**src/rtl/button_conditioner.sv**
```systemverilog
// -----------------------------------------------------------------------------
// button_conditioner
//
// Conditions raw player push-buttons for the game controller. Each channel is
// independent: the pin is normalised to 1 = pressed, passed through a 2-flop
// synchroniser, debounced by a stable-count filter, and turned into a clean
// level plus single-cycle press / release / move strobes.
//
// Optional feature macro: BUTTON_AUTOREPEAT_EN
//   defined     -> a per-channel repeat engine makes btn_move auto-repeat while
//                  a button is held (first repeat after REPEAT_DELAY cycles,
//                  then every REPEAT_PERIOD cycles).
//   not defined -> no repeat engine; btn_move is identical to btn_press.
//
// Parameters:
//   N_BUTTONS        number of independent channels
//   ACTIVE_LOW       1 = pin reads 0 when pressed
//   DEBOUNCE_CYCLES  consecutive stable cycles needed to accept a change (>= 2)
//   REPEAT_DELAY     cycles from accepted press to first repeat (>= 2)
//   REPEAT_PERIOD    cycles between later repeats (>= 2)
//
// Ports:
//   clk          system clock
//   rst          synchronous active-high reset
//   btn_raw      raw asynchronous button pins
//   btn_level    debounced level, 1 = held
//   btn_press    one-cycle strobe on accepted 0->1
//   btn_release  one-cycle strobe on accepted 1->0
//   btn_move     one-cycle strobe: press OR repeat
// All outputs are registered; there is no combinational path from btn_raw.
// -----------------------------------------------------------------------------
module button_conditioner #(
  parameter int N_BUTTONS       = 8,
  parameter int ACTIVE_LOW      = 1,
  parameter int DEBOUNCE_CYCLES = 500000,
  parameter int REPEAT_DELAY    = 25000000,
  parameter int REPEAT_PERIOD   = 5000000
) (
  input  logic                 clk,
  input  logic                 rst,
  input  logic [N_BUTTONS-1:0] btn_raw,
  output logic [N_BUTTONS-1:0] btn_level,
  output logic [N_BUTTONS-1:0] btn_press,
  output logic [N_BUTTONS-1:0] btn_release,
  output logic [N_BUTTONS-1:0] btn_move
);

  localparam int              DC_W    = $clog2(DEBOUNCE_CYCLES);
  localparam logic [DC_W-1:0] DC_LAST = DC_W'(DEBOUNCE_CYCLES - 1);
  localparam logic [DC_W-1:0] DC_ONE  = DC_W'(1);

`ifdef BUTTON_AUTOREPEAT_EN
  localparam int              RC_MAX  = (REPEAT_DELAY > REPEAT_PERIOD) ? REPEAT_DELAY : REPEAT_PERIOD;
  localparam int              RC_W    = $clog2(RC_MAX);
  localparam logic [RC_W-1:0] RD_LAST = RC_W'(REPEAT_DELAY - 1);
  localparam logic [RC_W-1:0] RP_LAST = RC_W'(REPEAT_PERIOD - 1);
  localparam logic [RC_W-1:0] RC_ONE  = RC_W'(1);
`endif

  // Internal polarity: 1 = pressed.
  logic [N_BUTTONS-1:0] norm;
  assign norm = (ACTIVE_LOW != 0) ? ~btn_raw : btn_raw;

  genvar gi;
  generate
    for (gi = 0; gi < N_BUTTONS; gi++) begin : g_chan
      logic            s1_q, s2_q;
      logic            lvl_q, lvl_d;
      logic [DC_W-1:0] dc_q, dc_d;
      logic            press_q, press_d;
      logic            release_q, release_d;
      logic            move_q, move_d;

      // Debouncer: dc counts consecutive cycles where the synchronised input
      // disagrees with the accepted level; any agreement restarts the count.
      always_comb begin
        lvl_d     = lvl_q;
        dc_d      = dc_q;
        press_d   = 1'b0;
        release_d = 1'b0;
        if (s2_q == lvl_q) begin
          dc_d = '0;
        end else if (dc_q == DC_LAST) begin
          lvl_d     = s2_q;
          dc_d      = '0;
          press_d   = s2_q;
          release_d = ~s2_q;
        end else begin
          dc_d = dc_q + DC_ONE;
        end
      end

`ifdef BUTTON_AUTOREPEAT_EN
      logic [RC_W-1:0] rc_q, rc_d;
      logic            first_q, first_d;
      logic            rep_d;

      // Repeat engine: rc measures time since the press (first interval) or
      // since the previous repeat (later intervals).
      always_comb begin
        rc_d    = rc_q;
        first_d = first_q;
        rep_d   = 1'b0;
        if (press_d) begin
          rc_d    = '0;
          first_d = 1'b1;
        end else if (lvl_q) begin
          if (rc_q == (first_q ? RD_LAST : RP_LAST)) begin
            // A release accepted on this edge swallows the repeat.
            rep_d   = ~release_d;
            rc_d    = '0;
            first_d = 1'b0;
          end else begin
            rc_d = rc_q + RC_ONE;
          end
        end else begin
          rc_d = '0;
        end
      end

      always_ff @(posedge clk) begin
        if (rst) begin
          rc_q    <= '0;
          first_q <= 1'b0;
        end else begin
          rc_q    <= rc_d;
          first_q <= first_d;
        end
      end

      assign move_d = press_d | rep_d;
`else
      assign move_d = press_d;
`endif

      always_ff @(posedge clk) begin
        if (rst) begin
          s1_q      <= 1'b0;
          s2_q      <= 1'b0;
          lvl_q     <= 1'b0;
          dc_q      <= '0;
          press_q   <= 1'b0;
          release_q <= 1'b0;
          move_q    <= 1'b0;
        end else begin
          s1_q      <= norm[gi];
          s2_q      <= s1_q;
          lvl_q     <= lvl_d;
          dc_q      <= dc_d;
          press_q   <= press_d;
          release_q <= release_d;
          move_q    <= move_d;
        end
      end

      assign btn_level[gi]   = lvl_q;
      assign btn_press[gi]   = press_q;
      assign btn_release[gi] = release_q;
      assign btn_move[gi]    = move_q;
    end
  endgenerate

endmodule
```
**config.mk**
```make
export PLATFORM = asap7
export DESIGN_NAME = button_conditioner
export DESIGN_NICKNAME = d
export VERILOG_FILES = /design/src/rtl/button_conditioner.sv
export SDC_FILE = /design/constraint.sdc
export NUM_CORES = 1
export LEC_CHECK = 0
export BUFFER_PORTS_ARGS = -buffer_cell BUFx2_ASAP7_75t_R
export CAP_MARGIN = 10
export CORE_ASPECT_RATIO = 1.2
export CORE_MARGIN = 1
export CORE_UTILIZATION = 60
export CORNER = TC
export CTS_CLUSTER_SIZE = 16
export DETAILED_ROUTE_END_ITERATION = 16
export HOLD_SLACK_MARGIN = 6.0
export PLACE_DENSITY_LB_ADDON = 0.3
export SLEW_MARGIN = 20
export SYNTH_ARGS = -nofsm -noshare
export SYNTH_HDL_FRONTEND = slang
export SYNTH_SLANG_ARGS = --single-unit
```
**constraint.sdc**
```tcl
# times in ps, capacitances in fF
create_clock -name clk -period 660 [get_ports clk]
set_input_delay 165 -clock clk [delete_from_list [all_inputs] [get_ports clk]]
set_output_delay 165 -clock clk [all_outputs]
set_load 1 [all_outputs]
```
---- Word level (Yosys, flattened, before mapping) ----
Cells that the tools add are included.
storage, ports and cells
  register bits after elaboration ......... 192
  word-level logic and storage cells ...... 121
operators by class
  reduce and logical (&&, ||, !) cells .... 24
  equal/unequal tests ..................... 16
  bitwise gates (word level) .............. 25
  add/sub/neg operators ................... 8
operators by type and width
  operator                                        number
  adder 19 x 1 -> 19 bit (second input constant)  8
  == test 19 bit (second input constant)          8
  OR reduction 3 bit                              16
  NOT 1 bit                                       24
  AND reduction 2 bit                             8
  == test 1 bit                                   8
  NOT 8 bit                                       1

---- Logic depth before layout (Yosys ltp) ----
Gate-level depths: netlist of run 1.
  depth after elaboration ................. 3
  depth in mapped cells ................... 7

---- Worst setup path before layout of run 1 ----
No wires, ideal clock.
  path type ............................... input -> register
  start ................................... input rst
  end ..................................... register g_chan[1].dc_q[14]
  data arrival time ....................... 372.7 ps
  path slack .............................. 266.9 ps
  cell stages on the path ................. 7
  setup time .............................. 20.4 ps
  data required time ...................... 639.6 ps
  cells stage by stage .................... BUFx2 -> INVx1 -> BUFx2 -> AND2x2 -> OA21x2 -> BUFx2 -> AND3x1
between the ends
  word-level cells in the longest chain between the ends .. 1
ends and longest elaborated chain
  what                                 line  RTL
  from (decl)                          40    input logic rst,
  OR reduction 3 bit (no source line)  n/a
  to (signal assigned)                 141   dc_q <= '0;
  to (signal assigned)                 149   dc_q <= dc_d;
  to (decl)                            69    logic [DC_W-1:0] dc_q, dc_d;
Every way passes these cells.
A chain may end at the register's enable or synchronous reset.

---- Worst setup path after layout of run 1 ----
  start ................................... input rst
  end ..................................... register g_chan[5].dc_q[14]
between the ends
  word-level cells in the longest chain between the ends .. 1
ends and longest elaborated chain
  what                                 line
  OR reduction 3 bit (no source line)  n/a
  to (signal assigned)                 141
  to (signal assigned)                 149
  to (decl)                            69
Every way passes these cells.

==> results_dict.tcl, run 1 <==
set metrics [dict create \
    boundaryPins 42 \
    wl_m3_microns 841 \
    endpoint_kind "flop" \
    nNetsFinal 871 \
    relSlewSlack_pct 64.37 \
    nFillCells 895 \
    vias_per_cell 6.988 \
    slew_viol_final 0 \
    wl_m2_microns 655 \
    hold_buffers 0 \
    cts_buffer_depth 2 \
    max_freq_ghz 2.560 \
    fin_setup_tns_ps 0 \
    syn_inst 853 \
    worstReg2RegStart "g_chan[0].dc_q[0]" \
    grt_pass1_vias 6680 \
    synth_xor_area_share_pct 5.386 \
    crit_path_end "g_chan[5].dc_q[14]" \
    cts_tree "built" \
    netlist_area_sq_um 116.1 \
    initialDrtViolationCount 195 \
    max-cap-violations 0 \
    synth.distinct_cells 21 \
    yosys_register_bits 192 \
    hpwl_microns 1179 \
    die_h_microns 17.24 \
    critPathKind "input pin to flop" \
    period_share_pct 59.19 \
    finalPower_w 0.0006389 \
    yosysTopAreaCellShare_pct 48.21 \
    yosysWarnings 1 \
    drcViolationCount 0 \
    synth-main-ff-cell "DFFHQNx1" \
    diodes 0 \
    synthArstFlopShare_pct 0 \
    synth_compound_gate_area_share_pct 4.093 \
    worst_pin_slew_ps 114.0 \
    route.m4.wl_microns 105 \
    fin_crit_ps 390.7 \
    p_leak_nw 113.3 \
    crit_arrival_ps 463 \
    gp_routability_congestion 0.5558 \
    initial_core_util_pct 60.78 \
    clk_latency_ps 85 \
    crit_start "rst" \
    syn_nets 863 \
    syn_to_final_growth_pct 6.842 \
    die-area_sq_um 253.4 \
    core_area_sq_um 191.1 \
    cts_max_level 4 \
    holdCritPathClass "flop to flop" \
    vias 6876 \
    run_status "finished, final reports clean" \
    synth_comb_area_leader "simple AND/OR/NAND/NOR gates" \
    path_max_fanout 19 \
    drive_gt1_share_pct 23.05 \
    r2r_end "g_chan[0].dc_q[16]" \
    required_ps 732 \
    grt_overflow 0 \
    seq_area_frac_synth_pct 48.21 \
    num_rows 56 \
    yosys.area.top_type "DFFHQNx1" \
    root_buffer "BUFx4" \
    final_hold_viol_count 0 \
    ff2ff_path_depth 5 \
    port_buffers 41 \
    clock-sinks 192 \
    cts_resized 0 \
    ir_drop_uv 2102 \
    post_cts.repair.setup_buffers 0 \
    rsz0062_at_grt "false" \
    design_area_sq_um 124.1 \
    grt_pass1_wl_microns 2820 \
    grt_max_degree 20 \
    wirelength_microns 1628 \
    die_w_microns 14.70 \
    clk_pin_slew_ps 18 \
    synthAdderAreaFrac_pct 0 \
    fin_skew_ps 6.151 \
    grtUsageTotal_pct 8.137 \
    postRouteAntennaNets 0 \
    setup_violations 0 \
    synth.avg_cell_area_sq_um 0.1361 \
    synth_simple_gate_area_share_pct 36.80 \
    wl_per_cell_microns 1.654 \
    yosysMostFrequentCell "DFFHQNx1" \
    worstHoldPathCells 1 \
    power.density_mw_per_mm2 5149 \
    synthTopCellsByCount "192 x DFFHQNx1, 133 x AND3x1, 96 x NAND2x1, 59 x INVx1, 57 x OR3x1" \
    cts_made_buffers 17 \
    r2r_setup_slack_ps 304 \
    first_pass_iters 4 \
    synth_area_leaders "DFFHQNx1 48%, AND3x1 10%, NAND2x1 7.2%" \
    crit_path_start_kind "input pin" \
    placed_area_sq_um 118.6 \
]
## cell type report
cell class              count  area, sq um  area share [%]
repair buffers             41        2.989           2.409
clock buffers              25        5.074           4.089
flip-flops and latches    192        55.99           45.12
inverters                  59        2.581           2.080
clock inverters             5       0.4374          0.3525
multi-input cells         550        53.74           43.31
well taps                 112        3.266           2.632
## power breakdown
group          internal [W]  switching, W  leakage [nW]
logic            0.00000341    0.00000481          63.2
clock network      0.000162      0.000121          8.07
registers          0.000346    0.00000168          42.1
## routing by layer
layer / up-vias / share of wire [%] / GRT usage [%]
M1: 2895 / - / -
M2: 3683 / 40 / 17.81
M3: 259 / 52 / 17.17
M4: 39 / 6.4 / 2.710
M5: 0 / 1.5 / 1.909
M6: 0 / 0 / 0
M7: - / 0 / 0
## state kept, by name, indices dropped and copies added (netlist names)
name,flops
g_chan.dc_q,152
g_chan.lvl_q,8
g_chan.move_q,8
g_chan.s2_q,8
g_chan.release_q,8
g_chan.s1_q,8
## logic make-up after synthesis
| logic type | count (synthesis) |
|---|---|
| AND/OR/NAND/NOR | 470 |
| flip-flops | 192 |
| buffers and inverters | 111 |
| AO/OA/AOI/OAI | 41 |
| XOR/XNOR | 39 |
## cells in the final DEF (no fill, tap or decap), drive strengths merged, types with 23 or more instances in the layout
| cell | netlist | final |
|---|---|---|
| BUF | 52 | 66 |
| OAI21 | 28 | 28 |
| INV | 59 | 64 |
| NOR2 | 27 | 27 |
| OR4 | 37 | 37 |
| OR5 | 23 | 23 |
| AND3 | 133 | 133 |
| DFFHQN | 192 | 192 |
| AND2 | 41 | 41 |
| OR2 | 37 | 37 |
| XOR2 | 34 | 34 |
| OR3 | 57 | 57 |
| NAND2 | 96 | 96 |
## how the worst min path moves through the flow
stage / start / endpoint / slack [ps]
finish: g_chan[6].s1_q / g_chan[6].s2_q / 45
global route: g_chan[6].s1_q / g_chan[6].s2_q / 47
CTS: g_chan[6].s1_q / g_chan[6].s2_q / 46
detailed placement: g_chan[6].s1_q / g_chan[6].s2_q / 50
global placement: g_chan[3].s1_q / g_chan[3].s2_q / 49
floorplan: g_chan[0].s1_q / g_chan[0].s2_q / 49
## critical path: stages
cell     delay (ps)
BUFx2            50
INVx1            68
AND2x2           48
INVx1            13
NOR2x1           45
OA211x2          65
## per-stage QoR
stage	setup WS (ps)	utilization, %	hold slack, ps	instances
after global routing	257.9	64.94	47.43	984
after floorplan	266.9	-	48.86	853
after CTS	269.1	64.94	45.83	984
after global placement	193.4	62.06	49.41	954
final	269.3	64.94	44.74	984
after detailed placement	188.0	62.06	49.91	954
No activity file was read; power rests on OpenSTA's default activity.
==> inputs of run 2 (changes only) <==
--- a/config.mk
+++ b/config.mk
@@ -9,7 +9,7 @@
 export CAP_MARGIN = 10
 export CORE_ASPECT_RATIO = 1.2
 export CORE_MARGIN = 1
-export CORE_UTILIZATION = 60
+export CORE_UTILIZATION = 55
 export CORNER = TC
 export CTS_CLUSTER_SIZE = 16
 export DETAILED_ROUTE_END_ITERATION = 16
==> constraint.sdc (replaced) <==
# times in ps, capacitances in fF
create_clock -name clk -period 340 [get_ports clk]
set_input_delay 85 -clock clk [delete_from_list [all_inputs] [get_ports clk]]
set_output_delay 85 -clock clk [all_outputs]
set_load 1 [all_outputs]
==> run 2 against run 1 <==
Critical path depth down 1. Design area up 1.9%. Non-clock buffer count up 27. First-iteration DRC count down 25%. Register-to-register slack worse by 290 ps. Final cell count up 3.4%. Flip-flop and latch count unchanged. Die area up 7.9%. Clock power up 90%. Critical path type is now flop to flop.
==> results_dict.tcl, run 2 (synthesis results as in run 1) <==
set metrics [dict create \
    run_status "finished, final reports clean" \
    r2r_end "g_chan[7].dc_q[14]" \
    vias 6828 \
    endpoint_kind "flop" \
    power.density_mw_per_mm2 9740 \
    boundaryPins 42 \
    path_max_fanout 15 \
    cts_max_level 4 \
    initial_core_util_pct 56.05 \
    hpwl_microns 1095 \
    max_freq_ghz 3.115 \
    critPathKind "flop to flop" \
    cts_buffer_depth 2 \
    route.m4.wl_microns 77 \
    die-area_sq_um 273.5 \
    root_buffer "BUFx4" \
    ir_drop_uv 3867 \
    diodes 0 \
    syn_to_final_growth_pct 8.913 \
    slew_viol_final 0 \
    initialDrtViolationCount 146 \
    gp_routability_congestion 0.5322 \
    die_h_microns 17.92 \
    die_w_microns 15.26 \
    slowest_stage "DFFHQNx1" \
    drive_gt1_share_pct 25.53 \
    worstHoldPathCells 2 \
    rsz0062_at_grt "false" \
    required_ps 417 \
    grt_max_degree 19 \
    fin_crit_ps 321.1 \
    r2r_setup_slack_ps 19 \
    wl_m3_microns 765 \
    period_share_pct 94.43 \
    nNetsFinal 898 \
    grt_pass1_vias 6487 \
    max-cap-violations 0 \
    layout_common_cells "192 x DFFHQNx1, 133 x AND3x1, 96 x NAND2x1" \
    crit_chain "OR5x1 > OR5x1 > OR3x1 > AND2x2 > OA211x2" \
    nFillCells 1061 \
    wl_m2_microns 670 \
    largest_reg_flops 152 \
    worst_pin_slew_ps 112.1 \
    first_pass_iters 4 \
    crit_path_max_incr_delay_ps 68 \
    holdCritPathClass "input pin to flop" \
    p_leak_nw 117.7 \
    cts_made_buffers 17 \
    clk_latency_ps 85 \
    grt_overflow 0 \
    grtUsageTotal_pct 7.148 \
    cts_tree "built" \
    wl_per_cell_microns 1.517 \
    crit_path_start_kind "flop" \
    worstReg2RegStart "g_chan[7].dc_q[1]" \
    final_common_cell "DFFHQNx1" \
    setup_violations 0 \
    core_area_sq_um 207.2 \
    fin_setup_tns_ps 0 \
    vias_per_cell 6.714 \
    postRouteAntennaNets 0 \
    crit_top_cell "OR5x1" \
    clock-sinks 192 \
    hold-worst-slack_ps 15.49 \
    cts_resized 0 \
    final_hold_viol_count 0 \
    relSlewSlack_pct 64.96 \
    num_rows 58 \
    grt_pass1_wl_microns 2672 \
    fin_skew_ps 6.338 \
    crit_arrival_ps 398 \
    drcViolationCount 0 \
    ff2ff_path_depth 5 \
    hold_start "btn_raw[5]" \
    wirelength_microns 1543 \
    clk_pin_slew_ps 16 \
    port_buffers 41 \
    regMostFlops "g_chan.dc_q" \
    worstHoldEndpoint "g_chan[5].s1_q" \
]
run 2: changes by cell type in the layout (fill, tap and decap cells not counted), sizes merged:
cell  before  now
BUF       66   99
INV       64   60
run 2: worst max-delay path, delay by kind of cell (launching register included):
family / cells / cell delay [ps]
AO/OA/AOI/OAI: 1 / 49
flip-flops: 1 / 68
AND/OR/NAND/NOR: 4 / 196
run 2: final cells by class:
cell class | instances | area (sq um) | share of cell area (%)
sequential | 192 | 55.99 | 44.27
multi-input combinational | 550 | 53.74 | 42.49
timing repair buffer | 68 | 5.336 | 4.219
tap | 116 | 3.383 | 2.674
inverter | 59 | 2.581 | 2.040
clock buffer | 31 | 5.380 | 4.254
clock inverter | 1 | 0.07290 | 0.05764
run 2: where the power goes:
group | switching (W) | internal [W]
Combinational | 0.0000104 | 0.00000852
Clock | 0.000223 | 0.000314
Sequential | 0.00000305 | 0.000672
run 2: through the flow:
stage	total power (W)	std cells	utilization [%]	setup WS [ps]	area, sq um
after global routing	0.001258	1017	61.05	10.99	126.5
after CTS	0.001240	1012	60.87	20.59	126.1
after global placement	0.0007165	980	58.24	24.72	120.7
after detailed placement	0.0007167	980	58.24	22.85	120.7
after floorplan	0.0007119	853	-	5.395	116.1
final	0.001232	1017	61.05	18.94	126.5
run 2: worst max-delay path by stage:
stage,depth (start not counted),to,slack (ps),start
floorplan,7,g_chan[0].dc_q[16],5,g_chan[0].dc_q[0]
global placement,5,g_chan[0].dc_q[16],25,g_chan[0].dc_q[3]
detailed placement,5,g_chan[0].dc_q[16],23,g_chan[0].dc_q[3]
CTS,5,g_chan[7].dc_q[14],21,g_chan[7].dc_q[1]
global route,5,g_chan[7].dc_q[14],11,g_chan[7].dc_q[1]
finish,5,g_chan[7].dc_q[14],19,g_chan[7].dc_q[1]
run 2: timing repair:
item                                   CTS  global route
hold buffers                             0             5
setup buffers                            0             0
endpoints found under the hold margin    0             5
run 2: metal layers:
| layer | share of wire, % | vias up | track usage, % |
|---|---|---|---|
| M7 | 0 | - | 0 |
| M6 | 0 | 0 | 0 |
| M5 | 1.9 | 0 | 2.308 |
| M4 | 5.0 | 29 | 2.081 |
| M3 | 50 | 178 | 14.14 |
| M2 | 43 | 3670 | 16.52 |
| M1 | - | 2951 | - |
==> inputs of run 3 (changes only) <==
--- a/config.mk
+++ b/config.mk
@@ -14,7 +14,8 @@
 export CTS_CLUSTER_SIZE = 16
 export DETAILED_ROUTE_END_ITERATION = 16
 export HOLD_SLACK_MARGIN = 6.0
-export PLACE_DENSITY_LB_ADDON = 0.3
+export PLACE_DENSITY = 0.86
+export RECOVER_POWER = 50
 export SLEW_MARGIN = 20
 export SYNTH_ARGS = -nofsm -noshare
 export SYNTH_HDL_FRONTEND = slang
==> run 3 against run 2 <==
Flip-flop and latch count did not move. Register-to-register slack about the same. Via count up 0.57%. Non-clock buffer count stayed put. Final cell count about the same. Combinational power hardly changed. Power fell by 1.8%. Clock skew shrank 0.34 ps. Worst setup slack worse by 1.3 ps. Sequential power hardly changed. Critical endpoint unchanged.
==> results_dict.tcl, run 3 (synthesis results as in run 1) <==
set metrics [dict create \
    run_status "finished, final reports clean" \
    cts_max_level 4 \
    core_area_sq_um 207.2 \
    crit_top_cell "OR5x1" \
    worstHoldPathCells 2 \
    port_buffers 41 \
    setup_ws_ps 17.62 \
    final_hold_viol_count 0 \
    clock-sinks 192 \
    final_common_cell "DFFHQNx1" \
    endpoint_kind "flop" \
    required_ps 417 \
    fin_crit_ps 322.4 \
    grt_overflow 0 \
    root_buffer "BUFx4" \
    cts_resized 0 \
    cp_top_family "simple AND/OR/NAND/NOR gates" \
    wl_m2_microns 660 \
    holdCritPathClass "input pin to flop" \
    path_max_fanout 15 \
    cts_buffer_depth 2 \
    cts_tree "built" \
    crit_buf_inv 0 \
    gp_routability_congestion 0.5430 \
    boundaryPins 42 \
    ff2ff_path_depth 5 \
    slew_viol_final 0 \
    ir_drop_uv 3699 \
    vias 6867 \
    grt_max_degree 19 \
    die-area_sq_um 273.5 \
    drcViolationCount 0 \
    path_depth 5 \
    fin_util_pct 60.75 \
    cts_made_buffers 17 \
    hpwl_microns 1128 \
    nNetsFinal 898 \
    initialDrtViolationCount 144 \
    setup_violations 0 \
    critPathKind "flop to flop" \
    die_h_microns 17.92 \
    postRouteAntennaNets 0 \
    wl_m3_microns 814 \
    grt_pass1_vias 6594 \
    wirelength_microns 1605 \
    crit_path_max_incr_delay_ps 68 \
    diodes 0 \
    clk_pin_slew_ps 17 \
    crit_chain "OR5x1 > OR5x1 > OR3x1 > AND2x2 > OA211x2" \
    largest_reg_flops 152 \
    layout_common_cells "192 x DFFHQNx1, 133 x AND3x1, 96 x NAND2x1" \
    num_rows 58 \
    slowest_stage "DFFHQNx1" \
    initial_core_util_pct 56.05 \
    power.density_mw_per_mm2 9613 \
    fin_skew_ps 5.999 \
    wl_per_cell_microns 1.580 \
    p_leak_nw 116.2 \
    clk_latency_ps 85 \
    syn_to_final_growth_pct 8.386 \
    drive_gt1_share_pct 25.44 \
    max-cap-violations 0 \
    period_share_pct 94.82 \
    crit_path_start_kind "flop" \
    vias_per_cell 6.759 \
    rsz0062_at_grt "false" \
    crit_arrival_ps 400 \
    regMostFlops "g_chan.dc_q" \
    worst_pin_slew_ps 111.6 \
    first_pass_iters 4 \
    relSlewSlack_pct 65.13 \
    grtUsageTotal_pct 7.420 \
    pre_cts_slack_ps 18.19 \
    die_w_microns 15.26 \
    route.m4.wl_microns 100 \
    fin_setup_tns_ps 0 \
    grt_pass1_wl_microns 2746 \
    max_freq_ghz 3.102 \
]
[run 3: cell types whose count changed in the layout (fill, tap and decap cells not counted), sizes merged]
cell	before	now
INV	60	65
BUF	99	93
[run 3: routing by layer]
| metal | share of wire, % | GRT usage [%] | vias to the layer above |
|---|---|---|---|
| M1 | - | - | 2950 |
| M2 | 41 | 16.77 | 3675 |
| M3 | 51 | 15.11 | 208 |
| M4 | 6.2 | 2.271 | 34 |
| M5 | 1.8 | 2.129 | 0 |
| M6 | 0 | 0 | 0 |
| M7 | 0 | 0 | - |
[run 3: final timing paths]
| path | startpoint | to | slack (ps) |
|---|---|---|---|
| setup / recovery | g_chan[7].dc_q[1] | g_chan[7].dc_q[14] | 18 |
| hold / removal | btn_raw[7] | g_chan[7].s1_q | 13 |
| hold reg to reg | g_chan[7].s1_q | g_chan[7].s2_q | 46 |
| setup reg to reg | g_chan[7].dc_q[1] | g_chan[7].dc_q[14] | 18 |
[run 3: layout make-up]
class,instances,area [sq um]
Fill cell,1010,81.31
Sequential cell,192,55.99
Multi-Input combinational cell,550,53.74
Timing Repair Buffer,68,5.088
Clock buffer,25,4.534
Tap cell,116,3.383
Inverter,59,2.581
Clock inverter,6,0.5540
[run 3: repair_timing]
action,in CTS,in global routing
setup buffers,0,0
hold buffers,0,6
endpoints found under the hold margin,0,6
[run 3: where the power goes]
part	internal, W	switching, W	total (W)
logic	0.00000826	0.0000106	0.0000189
registers	0.000672	0.00000294	0.000675
clock network	0.000278	0.000238	0.000516
[run 3: stage by stage]
stage                     cells  power [W]  hold WS, ps  cell area, sq um
after floorplan             853  0.0007119        48.86             116.1
after global placement      979  0.0007161        49.24             120.5
after detailed placement    979  0.0007163        49.61             120.5
after CTS                  1010   0.001214        6.915             125.6
after global routing       1016   0.001234        6.704             125.9
final                      1016   0.001210        12.50             125.9
